--- src/rtl/etroc1_pkg.sv ---
`default_nettype none
// +----------------------------------------------------------------------+
// | etroc1_pkg : shared types and constants for the ETROC1 readout       |
// | Rev 1.0                                                              |
// +----------------------------------------------------------------------+
package etroc1_pkg;

    localparam int PIX_W = 30;
    localparam int HIT_W = 28;
    localparam int NPIX  = 16;

    localparam logic [1:0] WT_DATA = 2'b00;
    localparam logic [1:0] WT_HDR  = 2'b01;
    localparam logic [1:0] WT_TRL  = 2'b10;
    localparam logic [1:0] WT_IDLE = 2'b11;

    localparam logic [PIX_W-1:0] IDLE_WORD = {WT_IDLE, {HIT_W{1'b0}}};

    typedef struct packed {
        logic [NPIX-1:0][HIT_W-1:0] hits;
        logic [NPIX-1:0]            roi;
        logic [11:0]                bcid;
        logic [15:0]                evt_cnt;
    } evt_entry_t;

    typedef enum logic [1:0] {
        ST_IDLE = 2'd0,
        ST_HDR  = 2'd1,
        ST_DATA = 2'd2,
        ST_TRL  = 2'd3
    } state_e;

    function automatic logic [4:0] popcount16(input logic [NPIX-1:0] v);
        logic [4:0] cnt;
        cnt = 5'd0;
        for (int i = 0; i < NPIX; i++) begin
            cnt = cnt + 5'(v[i]);
        end
        return cnt;
    endfunction

endpackage
`default_nettype wire

--- src/rtl/etroc1_readout_if.sv ---
`default_nettype none
// +----------------------------------------------------------------------+
// | etroc1_readout_if : pixel inputs, trigger controls and output stream |
// | Rev 1.0                                                              |
// +----------------------------------------------------------------------+
interface etroc1_readout_if;
    import etroc1_pkg::*;

    logic             l1acc;
    logic             bc0;
    logic [NPIX-1:0]  roi;
    logic [PIX_W-1:0] din_0_0, din_0_1, din_0_2, din_0_3;
    logic [PIX_W-1:0] din_1_0, din_1_1, din_1_2, din_1_3;
    logic [PIX_W-1:0] din_2_0, din_2_1, din_2_2, din_2_3;
    logic [PIX_W-1:0] din_3_0, din_3_1, din_3_2, din_3_3;
    logic [PIX_W-1:0] dout;

    modport master (
        output l1acc, bc0, roi,
        output din_0_0, din_0_1, din_0_2, din_0_3,
        output din_1_0, din_1_1, din_1_2, din_1_3,
        output din_2_0, din_2_1, din_2_2, din_2_3,
        output din_3_0, din_3_1, din_3_2, din_3_3,
        input  dout
    );

    modport slave (
        input  l1acc, bc0, roi,
        input  din_0_0, din_0_1, din_0_2, din_0_3,
        input  din_1_0, din_1_1, din_1_2, din_1_3,
        input  din_2_0, din_2_1, din_2_2, din_2_3,
        input  din_3_0, din_3_1, din_3_2, din_3_3,
        output dout
    );
endinterface
`default_nettype wire

--- src/rtl/etroc1_event_fifo.sv ---
`default_nettype none
// +----------------------------------------------------------------------+
// | etroc1_event_fifo : first-word-fall-through FIFO of event snapshots  |
// | Rev 1.0                                                              |
// +----------------------------------------------------------------------+
module etroc1_event_fifo
    import etroc1_pkg::*;
#(
    parameter int DEPTH = 4
) (
    input  wire logic       clock,
    input  wire logic       reset,
    input  wire logic       i_wr_en,
    input  wire evt_entry_t i_wr_data,
    input  wire logic       i_rd_en,
    output evt_entry_t      o_rd_data,
    output logic            o_full,
    output logic            o_empty
);
    localparam int AW = $clog2(DEPTH);

    evt_entry_t    r_mem [DEPTH];
    logic [AW:0]   r_wr_ptr;
    logic [AW:0]   r_rd_ptr;
    logic          w_do_wr;
    logic          w_do_rd;

    // Extra pointer bit distinguishes full from empty when the indices match.
    assign o_empty   = (r_wr_ptr == r_rd_ptr);
    assign o_full    = (r_wr_ptr[AW] != r_rd_ptr[AW]) &&
                       (r_wr_ptr[AW-1:0] == r_rd_ptr[AW-1:0]);
    assign o_rd_data = r_mem[r_rd_ptr[AW-1:0]];
    assign w_do_wr   = i_wr_en && !o_full;
    assign w_do_rd   = i_rd_en && !o_empty;

    always_ff @(posedge clock) begin
        if (w_do_wr) begin
            r_mem[r_wr_ptr[AW-1:0]] <= i_wr_data;
        end
    end

    always_ff @(posedge clock) begin
        if (reset) begin
            r_wr_ptr <= '0;
            r_rd_ptr <= '0;
        end else begin
            if (w_do_wr) r_wr_ptr <= r_wr_ptr + 1'b1;
            if (w_do_rd) r_rd_ptr <= r_rd_ptr + 1'b1;
        end
    end
endmodule
`default_nettype wire

--- src/rtl/etroc1_readout.sv ---
`default_nettype none
// +----------------------------------------------------------------------+
// | etroc1_readout : 4x4 pixel L1 capture, event queue and word stream.  |
// | Option macro ETROC1_EMPTY_EVENT_EN emits roi=0 events as HDR+TRL.    |
// | Rev 1.0                                                              |
// +----------------------------------------------------------------------+
module etroc1_readout
    import etroc1_pkg::*;
#(
    parameter int EVT_DEPTH = 4
) (
    input  wire logic       clock,
    input  wire logic       reset,
    etroc1_readout_if.slave bus
);
    localparam logic [1:0] S_IDLE = ST_IDLE;
    localparam logic [1:0] S_HDR  = ST_HDR;
    localparam logic [1:0] S_DATA = ST_DATA;
    localparam logic [1:0] S_TRL  = ST_TRL;

    logic [NPIX-1:0][HIT_W-1:0] w_hits;
    logic                       w_unused_msb;

    assign w_hits[0]  = bus.din_0_0[HIT_W-1:0];
    assign w_hits[1]  = bus.din_0_1[HIT_W-1:0];
    assign w_hits[2]  = bus.din_0_2[HIT_W-1:0];
    assign w_hits[3]  = bus.din_0_3[HIT_W-1:0];
    assign w_hits[4]  = bus.din_1_0[HIT_W-1:0];
    assign w_hits[5]  = bus.din_1_1[HIT_W-1:0];
    assign w_hits[6]  = bus.din_1_2[HIT_W-1:0];
    assign w_hits[7]  = bus.din_1_3[HIT_W-1:0];
    assign w_hits[8]  = bus.din_2_0[HIT_W-1:0];
    assign w_hits[9]  = bus.din_2_1[HIT_W-1:0];
    assign w_hits[10] = bus.din_2_2[HIT_W-1:0];
    assign w_hits[11] = bus.din_2_3[HIT_W-1:0];
    assign w_hits[12] = bus.din_3_0[HIT_W-1:0];
    assign w_hits[13] = bus.din_3_1[HIT_W-1:0];
    assign w_hits[14] = bus.din_3_2[HIT_W-1:0];
    assign w_hits[15] = bus.din_3_3[HIT_W-1:0];

    // Pixel words carry a fixed 2'b00 prefix that the data word regenerates.
    assign w_unused_msb = ^{bus.din_0_0[PIX_W-1:HIT_W], bus.din_0_1[PIX_W-1:HIT_W],
                            bus.din_0_2[PIX_W-1:HIT_W], bus.din_0_3[PIX_W-1:HIT_W],
                            bus.din_1_0[PIX_W-1:HIT_W], bus.din_1_1[PIX_W-1:HIT_W],
                            bus.din_1_2[PIX_W-1:HIT_W], bus.din_1_3[PIX_W-1:HIT_W],
                            bus.din_2_0[PIX_W-1:HIT_W], bus.din_2_1[PIX_W-1:HIT_W],
                            bus.din_2_2[PIX_W-1:HIT_W], bus.din_2_3[PIX_W-1:HIT_W],
                            bus.din_3_0[PIX_W-1:HIT_W], bus.din_3_1[PIX_W-1:HIT_W],
                            bus.din_3_2[PIX_W-1:HIT_W], bus.din_3_3[PIX_W-1:HIT_W]};

    logic [11:0] r_bcid;
    logic [15:0] r_evt_cnt;
    logic [7:0]  r_ovf_cnt;

    always_ff @(posedge clock) begin
        if (reset || bus.bc0) begin
            r_bcid <= 12'd0;
        end else begin
            r_bcid <= r_bcid + 12'd1;
        end
    end

    logic       w_full;
    logic       w_empty;
    logic       w_pop;
    logic       w_evt_kept;
    logic       w_wr_en;
    logic       w_drop;
    evt_entry_t w_wr_data;
    evt_entry_t w_rd_data;

`ifdef ETROC1_EMPTY_EVENT_EN
    assign w_evt_kept = 1'b1;
`else
    assign w_evt_kept = |bus.roi;
`endif

    assign w_wr_en = bus.l1acc && !w_full && w_evt_kept;
    assign w_drop  = bus.l1acc && w_full;

    assign w_wr_data.hits    = w_hits;
    assign w_wr_data.roi     = bus.roi;
    assign w_wr_data.bcid    = r_bcid;
    assign w_wr_data.evt_cnt = r_evt_cnt;

    always_ff @(posedge clock) begin
        if (reset) begin
            r_evt_cnt <= 16'd0;
            r_ovf_cnt <= 8'd0;
        end else begin
            if (bus.l1acc) r_evt_cnt <= r_evt_cnt + 16'd1;
            if (w_drop && (r_ovf_cnt != 8'hFF)) r_ovf_cnt <= r_ovf_cnt + 8'd1;
        end
    end

    etroc1_event_fifo #(
        .DEPTH     (EVT_DEPTH)
    ) u_fifo (
        .clock     (clock),
        .reset     (reset),
        .i_wr_en   (w_wr_en),
        .i_wr_data (w_wr_data),
        .i_rd_en   (w_pop),
        .o_rd_data (w_rd_data),
        .o_full    (w_full),
        .o_empty   (w_empty)
    );

    logic [1:0]                 r_state;
    logic [PIX_W-1:0]           r_dout;
    logic [NPIX-1:0][HIT_W-1:0] r_work_hits;
    logic [NPIX-1:0]            r_mask;
    logic [4:0]                 r_hit_cnt;
    logic [3:0]                 w_idx;
    logic [1:0]                 w_state_nx;
    logic [PIX_W-1:0]           w_dout_nx;

    // Lowest still-pending roi bit selects the next data word.
    always_comb begin
        w_idx = 4'd0;
        for (int i = NPIX - 1; i >= 0; i--) begin
            if (r_mask[i]) w_idx = 4'(i);
        end
    end

    // r_state names the word currently on dout; the next word is built
    // alongside the transition so that dout stays a plain register.
    always_comb begin
        w_pop      = 1'b0;
        w_state_nx = S_IDLE;
        w_dout_nx  = IDLE_WORD;
        case (r_state)
            S_IDLE, S_TRL: begin
                if (!w_empty) begin
                    w_pop      = 1'b1;
                    w_state_nx = S_HDR;
                    w_dout_nx  = {WT_HDR, w_rd_data.evt_cnt, w_rd_data.bcid};
                end
            end
            S_HDR, S_DATA: begin
                if (r_mask == '0) begin
                    w_state_nx = S_TRL;
                    w_dout_nx  = {WT_TRL, r_hit_cnt, r_ovf_cnt, 15'd0};
                end else begin
                    w_state_nx = S_DATA;
                    w_dout_nx  = {WT_DATA, r_work_hits[w_idx]};
                end
            end
            default: begin
                w_state_nx = S_IDLE;
                w_dout_nx  = IDLE_WORD;
            end
        endcase
    end

    always_ff @(posedge clock) begin
        if (reset) begin
            r_state <= S_IDLE;
            r_dout  <= IDLE_WORD;
            r_mask  <= '0;
        end else begin
            r_state <= w_state_nx;
            r_dout  <= w_dout_nx;
            if (w_pop) begin
                r_mask <= w_rd_data.roi;
            end else if (w_state_nx == S_DATA) begin
                r_mask <= r_mask & ~(16'd1 << w_idx);
            end
        end
    end

    always_ff @(posedge clock) begin
        if (w_pop) begin
            r_work_hits <= w_rd_data.hits;
            r_hit_cnt   <= popcount16(w_rd_data.roi);
        end
    end

    assign bus.dout = r_dout;
endmodule
`default_nettype wire

--- src/flat_wrapper.sv ---
// flat-port wrapper written by rule: the top's interface ports become plain ports
module etroc1_readout_flat import etroc1_pkg::*;
#(
    parameter int EVT_DEPTH = 4
)
  (clock, reset, bus_l1acc, bus_bc0, bus_roi, bus_din_0_0, bus_din_0_1, bus_din_0_2, bus_din_0_3, bus_din_1_0, bus_din_1_1, bus_din_1_2, bus_din_1_3, bus_din_2_0, bus_din_2_1, bus_din_2_2, bus_din_2_3, bus_din_3_0, bus_din_3_1, bus_din_3_2, bus_din_3_3, bus_dout);
  etroc1_readout_if bus_i ();
  input  wire logic clock;
  input  wire logic reset;
  input wire logic [$bits(bus_i.l1acc)-1:0] bus_l1acc;
  input wire logic [$bits(bus_i.bc0)-1:0] bus_bc0;
  input wire logic [$bits(bus_i.roi)-1:0] bus_roi;
  input wire logic [$bits(bus_i.din_0_0)-1:0] bus_din_0_0;
  input wire logic [$bits(bus_i.din_0_1)-1:0] bus_din_0_1;
  input wire logic [$bits(bus_i.din_0_2)-1:0] bus_din_0_2;
  input wire logic [$bits(bus_i.din_0_3)-1:0] bus_din_0_3;
  input wire logic [$bits(bus_i.din_1_0)-1:0] bus_din_1_0;
  input wire logic [$bits(bus_i.din_1_1)-1:0] bus_din_1_1;
  input wire logic [$bits(bus_i.din_1_2)-1:0] bus_din_1_2;
  input wire logic [$bits(bus_i.din_1_3)-1:0] bus_din_1_3;
  input wire logic [$bits(bus_i.din_2_0)-1:0] bus_din_2_0;
  input wire logic [$bits(bus_i.din_2_1)-1:0] bus_din_2_1;
  input wire logic [$bits(bus_i.din_2_2)-1:0] bus_din_2_2;
  input wire logic [$bits(bus_i.din_2_3)-1:0] bus_din_2_3;
  input wire logic [$bits(bus_i.din_3_0)-1:0] bus_din_3_0;
  input wire logic [$bits(bus_i.din_3_1)-1:0] bus_din_3_1;
  input wire logic [$bits(bus_i.din_3_2)-1:0] bus_din_3_2;
  input wire logic [$bits(bus_i.din_3_3)-1:0] bus_din_3_3;
  output wire logic [$bits(bus_i.dout)-1:0] bus_dout;
  assign bus_i.l1acc = bus_l1acc;
  assign bus_i.bc0 = bus_bc0;
  assign bus_i.roi = bus_roi;
  assign bus_i.din_0_0 = bus_din_0_0;
  assign bus_i.din_0_1 = bus_din_0_1;
  assign bus_i.din_0_2 = bus_din_0_2;
  assign bus_i.din_0_3 = bus_din_0_3;
  assign bus_i.din_1_0 = bus_din_1_0;
  assign bus_i.din_1_1 = bus_din_1_1;
  assign bus_i.din_1_2 = bus_din_1_2;
  assign bus_i.din_1_3 = bus_din_1_3;
  assign bus_i.din_2_0 = bus_din_2_0;
  assign bus_i.din_2_1 = bus_din_2_1;
  assign bus_i.din_2_2 = bus_din_2_2;
  assign bus_i.din_2_3 = bus_din_2_3;
  assign bus_i.din_3_0 = bus_din_3_0;
  assign bus_i.din_3_1 = bus_din_3_1;
  assign bus_i.din_3_2 = bus_din_3_2;
  assign bus_i.din_3_3 = bus_din_3_3;
  assign bus_dout = bus_i.dout;
  etroc1_readout #(.EVT_DEPTH(EVT_DEPTH)) u_core (.clock(clock), .reset(reset), .bus(bus_i));
endmodule
--- config.mk ---
export PLATFORM = ihp-sg13g2
export DESIGN_NAME = etroc1_readout_flat
export DESIGN_NICKNAME = d
export VERILOG_FILES = /design/src/rtl/etroc1_pkg.sv /design/src/rtl/etroc1_readout_if.sv /design/src/rtl/etroc1_event_fifo.sv /design/src/rtl/etroc1_readout.sv /design/src/flat_wrapper.sv
export SDC_FILE = /design/constraint.sdc
export NUM_CORES = 2
export LEC_CHECK = 0
export ABC_AREA = 1
export BUFFER_PORTS_ARGS = -buffer_cell sg13g2_buf_2
export CAP_MARGIN = 20
export CORE_ASPECT_RATIO = 0.75
export CORE_UTILIZATION = 30
export DETAILED_ROUTE_END_ITERATION = 16
export GPL_ROUTABILITY_DRIVEN = 0
export GPL_TIMING_DRIVEN = 0
export MAX_ROUTING_LAYER = Metal4
export PLACE_DENSITY = 0.6
export SLEW_MARGIN = 20
export SYNTH_ARGS = -nofsm -noshare
export SYNTH_HDL_FRONTEND = slang
export SYNTH_SLANG_ARGS = --single-unit
export TNS_END_PERCENT = 1
--- constraint.sdc ---
create_clock -name clock -period 2.04 [get_ports clock]
set_input_delay 0.306 -clock clock [delete_from_list [all_inputs] [get_ports clock]]
set_output_delay 0.306 -clock clock [all_outputs]
set_load 0.02 [all_outputs]
==> metrics.md <==
| Metric | Value |
|---|---|
| Initial drt markers | `7099` |
| Root buf cell | `buf_16` |
| CP top delay family | `simple AND/OR/NAND/NOR gates` |
| Max clock buf depth | `4` |
| R2R setup slack | `-1030 ps` |
| HP Class | `in -> reg` |
| Hold WS | `209 ps` |
| Synthesized cell area | `208000 um^2` |
| Pwr Total | `0.216 W` |
| Largest net degree at the start of global routing | `9` |
| Share of Yosys cell area claimed by the top area cell type | `59.2%` |
| Ports | `530` |
| Global-route wire length before repair | `937 mm` |
| Hold Fails Final Rpt | `0` |
| Peak VDD IR | `0.0477 V` |
| YS warnings | `1` |
| Worst R2R Path Depth | `20` |
| Max-fanout violation count | `0` |
| Overall Global Routing Usage | `15.4%` |
| Clock Latency Late Sink | `480 ps` |
| Data arrival, critical path | `3370 ps` |
| Finished Layout Cells | `17460` |
| Max-cap violation count | `0` |
| Pre-CTS setup slack | `-2820 ps` |
| First-pass iteration count of the detailed router | `5` |
| RR Endpoint | `u_core.bus.dout[24]` |
| Max_slew headroom | `69.3%` |
| Period utilization | `151%` |
| PwrDens | `803 nW/um^2` |
| DP Area | `237000 um^2` |
| Cells after synthesis | `12663` |
| Min-Delay Endpoint | `u_core.u_fifo.r_mem[2][239]` |
| DR WL/cell | `39.3 um` |
| Antenna viol nets, final | `0` |
| Crit-path cells | `inv_2 -> o21ai_1 -> a21oi_1 -> o21ai_1 -> a21oi_2 -> o21ai_1 -> a21oi_1 -> nand2b_1 -> buf_4 -> nand2_2 -> inv_8 -> buf_8 -> buf_16 -> buf_16 -> a22oi_1 -> nand4_1 -> nand3_1 -> nand3_1 -> nand2_2 -> a21oi_2` |
| Core area | `690000 um^2` |
| FMAX | `0.325 GHz` |
| CP Capture Type | `flop` |
| Area grow syn2layout | `29.4%` |
| Via count | `103028` |
| Unrepaired setup endpoints after global routing | `true` |
| CP Buf/Inv Count | `6` |
| Worst reg2reg path startpoint | `u_core.r_mask[15]` |
| Failing checks | `negative setup slack` |
| Die X | `996 um` |
| Mean Syn Cell Area | `16.4 um^2` |
| Antenna violations before repair | `65` |
| Hold Path Origin | `bus_din_1_2[27]` |
| Top FF cell, synth | `dfrbpq_1` |
| CTS tree | `built` |
| Cells after DPL | `16506` |
| Netlist cell types | `35` |
| Final HPWL DP | `553 mm` |
| Setup crit start kind | `flop` |
| Final setup violation count | `2392` |
| Tap cells | `0` |
| Top post-synthesis cells by area | `dfrbpq_1 59%, o21ai_1 15%, nand2_1 7.4%` |
| Site Rows | `190` |
| Largest area contributor in the netlist | `dfrbpq_1` |
| PortBufs | `495` |
| Clock sink total | `2513` |
| WP data required | `2340 ps` |
| #FFs+latches synth | `2513` |
| Number of global-route vias before repair | `105017` |
| Post-synthesis sequential area ratio | `59.2%` |
| Inserted Clock Buffers | `388` |
| Overflow after GRT | `0` |
| Fraction of layout cells with a size suffix above 1 | `8.98%` |
| Vias per std cell | `5.90` |
| Design area | `269000 um^2` |
| Die area | `753000 um^2` |
| Post-synth top cells | `3509 x o21ai_1, 2513 x dfrbpq_1, 2128 x nand2_1, 1192 x inv_1, 973 x buf_1` |
| # H-tree levels | `6` |
| Setup Skew | `29.3 ps` |
| Die height | `756 um` |
| Setup CP Type | `reg -> reg` |
| Top-count cell post-synth | `o21ai_1` |
| DRC | `0` |
| Setup ws final | `-1030 ps` |
| Static Leak | `28000 nW` |
| Hold path cells | `3` |
| Worst stage delay on the critical path | `460 ps` |
| Final WL | `687 mm` |
| Most frequent CP cell | `o21ai_1` |
| Crit-path slowest cell | `nand4_1` |
| CTS clk-pin slew, worst paths | `30 ps` |
| Max Slew Vio Count | `0` |
| CP Max Fanout | `8` |
| Net count, final | `17920` |
| Initial Util | `30.1%` |
| Worst Tran Pin Value | `770 ps` |
| Outcome | `complete, but fails checks` |
| Period minus WS final | `3070 ps` |
[repair_timing]
action | 4_1_cts | 5_1_grt
pin swaps | 142 | 185
hold buffers | 461 | 0
gates resized for setup | 644 | 511
hold endpoints to repair | 1820 | 0
setup endpoints to repair | 2470 | 2440
setup buffers | 37 | 33
[final cells by class]
type	instances	area [um^2]
inverter	1198	6590
clock buffer	394	17900
sequential	2513	123000
fill	42818	421000
buffer	984	10100
timing repair buffer	1862	21700
multi-input combinational	7960	71300
clock inverter	2	14.5
antenna	34	185
tie	2513	18200
[metrics by stage]
stage / util (%) / setup TNS [ps]
detailed placement: 34.3 / -3679050
floorplan: - / -421
CTS: 38.6 / -761100
global placement: 33.4 / -3106590
finish: 39.0 / -709150
global route: 39.0 / -607080
[where the power goes]
group	internal (W)	switching (W)
sequential	0.0894	0.00565
clock	0.0281	0.0158
combinational	0.0274	0.0496
[state kept, by name, summed over array words and instances, names as in the netlist, 5 cells and up, named ones only]
name	cells
u_core.r_bcid	12
u_core.u_fifo.r_mem	1968
u_core.bus.dout	30
u_core.r_evt_cnt	16
u_core.r_work_hits	448
u_core.r_ovf_cnt	8
u_core.r_hit_cnt	5
u_core.r_mask	16
[worst min-delay path: cells and delay by family]
kind,cells,cell delay [ps]
AOI/OAI and AO/OA,1,90
buffers and inverters,2,240
[cell usage in the layout, fill, tap and decap left out, types with 20 or more instances in the layout]
cell	synthesis	final
a21oi_1	472	426
inv_1	1192	1183
dlygate4sd3_1	0	461
antennanp	0	34
nand2_2	11	30
a221oi_1	27	27
nor2_1	896	882
buf_1	973	1343
mux2_1	305	305
nand4_1	53	53
a21oi_2	3	49
tiehi	1	2513
a22oi_1	115	115
o21ai_1	3509	3509
nor3_1	54	53
buf_8	5	127
dfrbpq_1	2513	2510
buf_2	9	700
nor2_2	6	20
nand3_1	109	109
buf_16	2	459
a21o_1	222	221
buf_4	2	150
nand2_1	2128	2109
[routing by layer]
metal   track usage (%)  vias to the layer above  wire length, um  share of wire (%)
Metal5                -                        -                0                  0
Metal4            0.162                        0            30900                4.5
Metal3             21.1                     3362           352000                 51
Metal2             23.7                    48710           304000                 44
Metal1                -                    50956                -                  -
[kinds of logic after synthesis]
kind of cell	after synthesis	synth area share, %
multiplexers	305	2.66
XOR/XNOR	15	0.105
flip-flops	2513	59.2
buffers and inverters	2189	6.70
AO/OA/AOI/OAI	4348	19.5
AND/OR/NAND/NOR	3292	11.8
other	1	0.00349
[worst max-delay path by stage]
| stage | from | endpoint | cells after the start |
|---|---|---|---|
| 2_1_floorplan | flop | u_core.r_hit_cnt[2] | 28 |
| 3_3_place_gp | u_core.r_mask[14] | u_core.bus.dout[2] | 17 |
| 5_1_grt | u_core.r_mask[3] | u_core.bus.dout[6] | 17 |
| 6_report | u_core.r_mask[15] | u_core.bus.dout[24] | 20 |
| 3_5_place_dp | u_core.r_mask[14] | u_core.bus.dout[2] | 19 |
| 4_1_cts | u_core.r_mask[15] | u_core.bus.dout[0] | 19 |
Power figures use the tool's default switching activity.
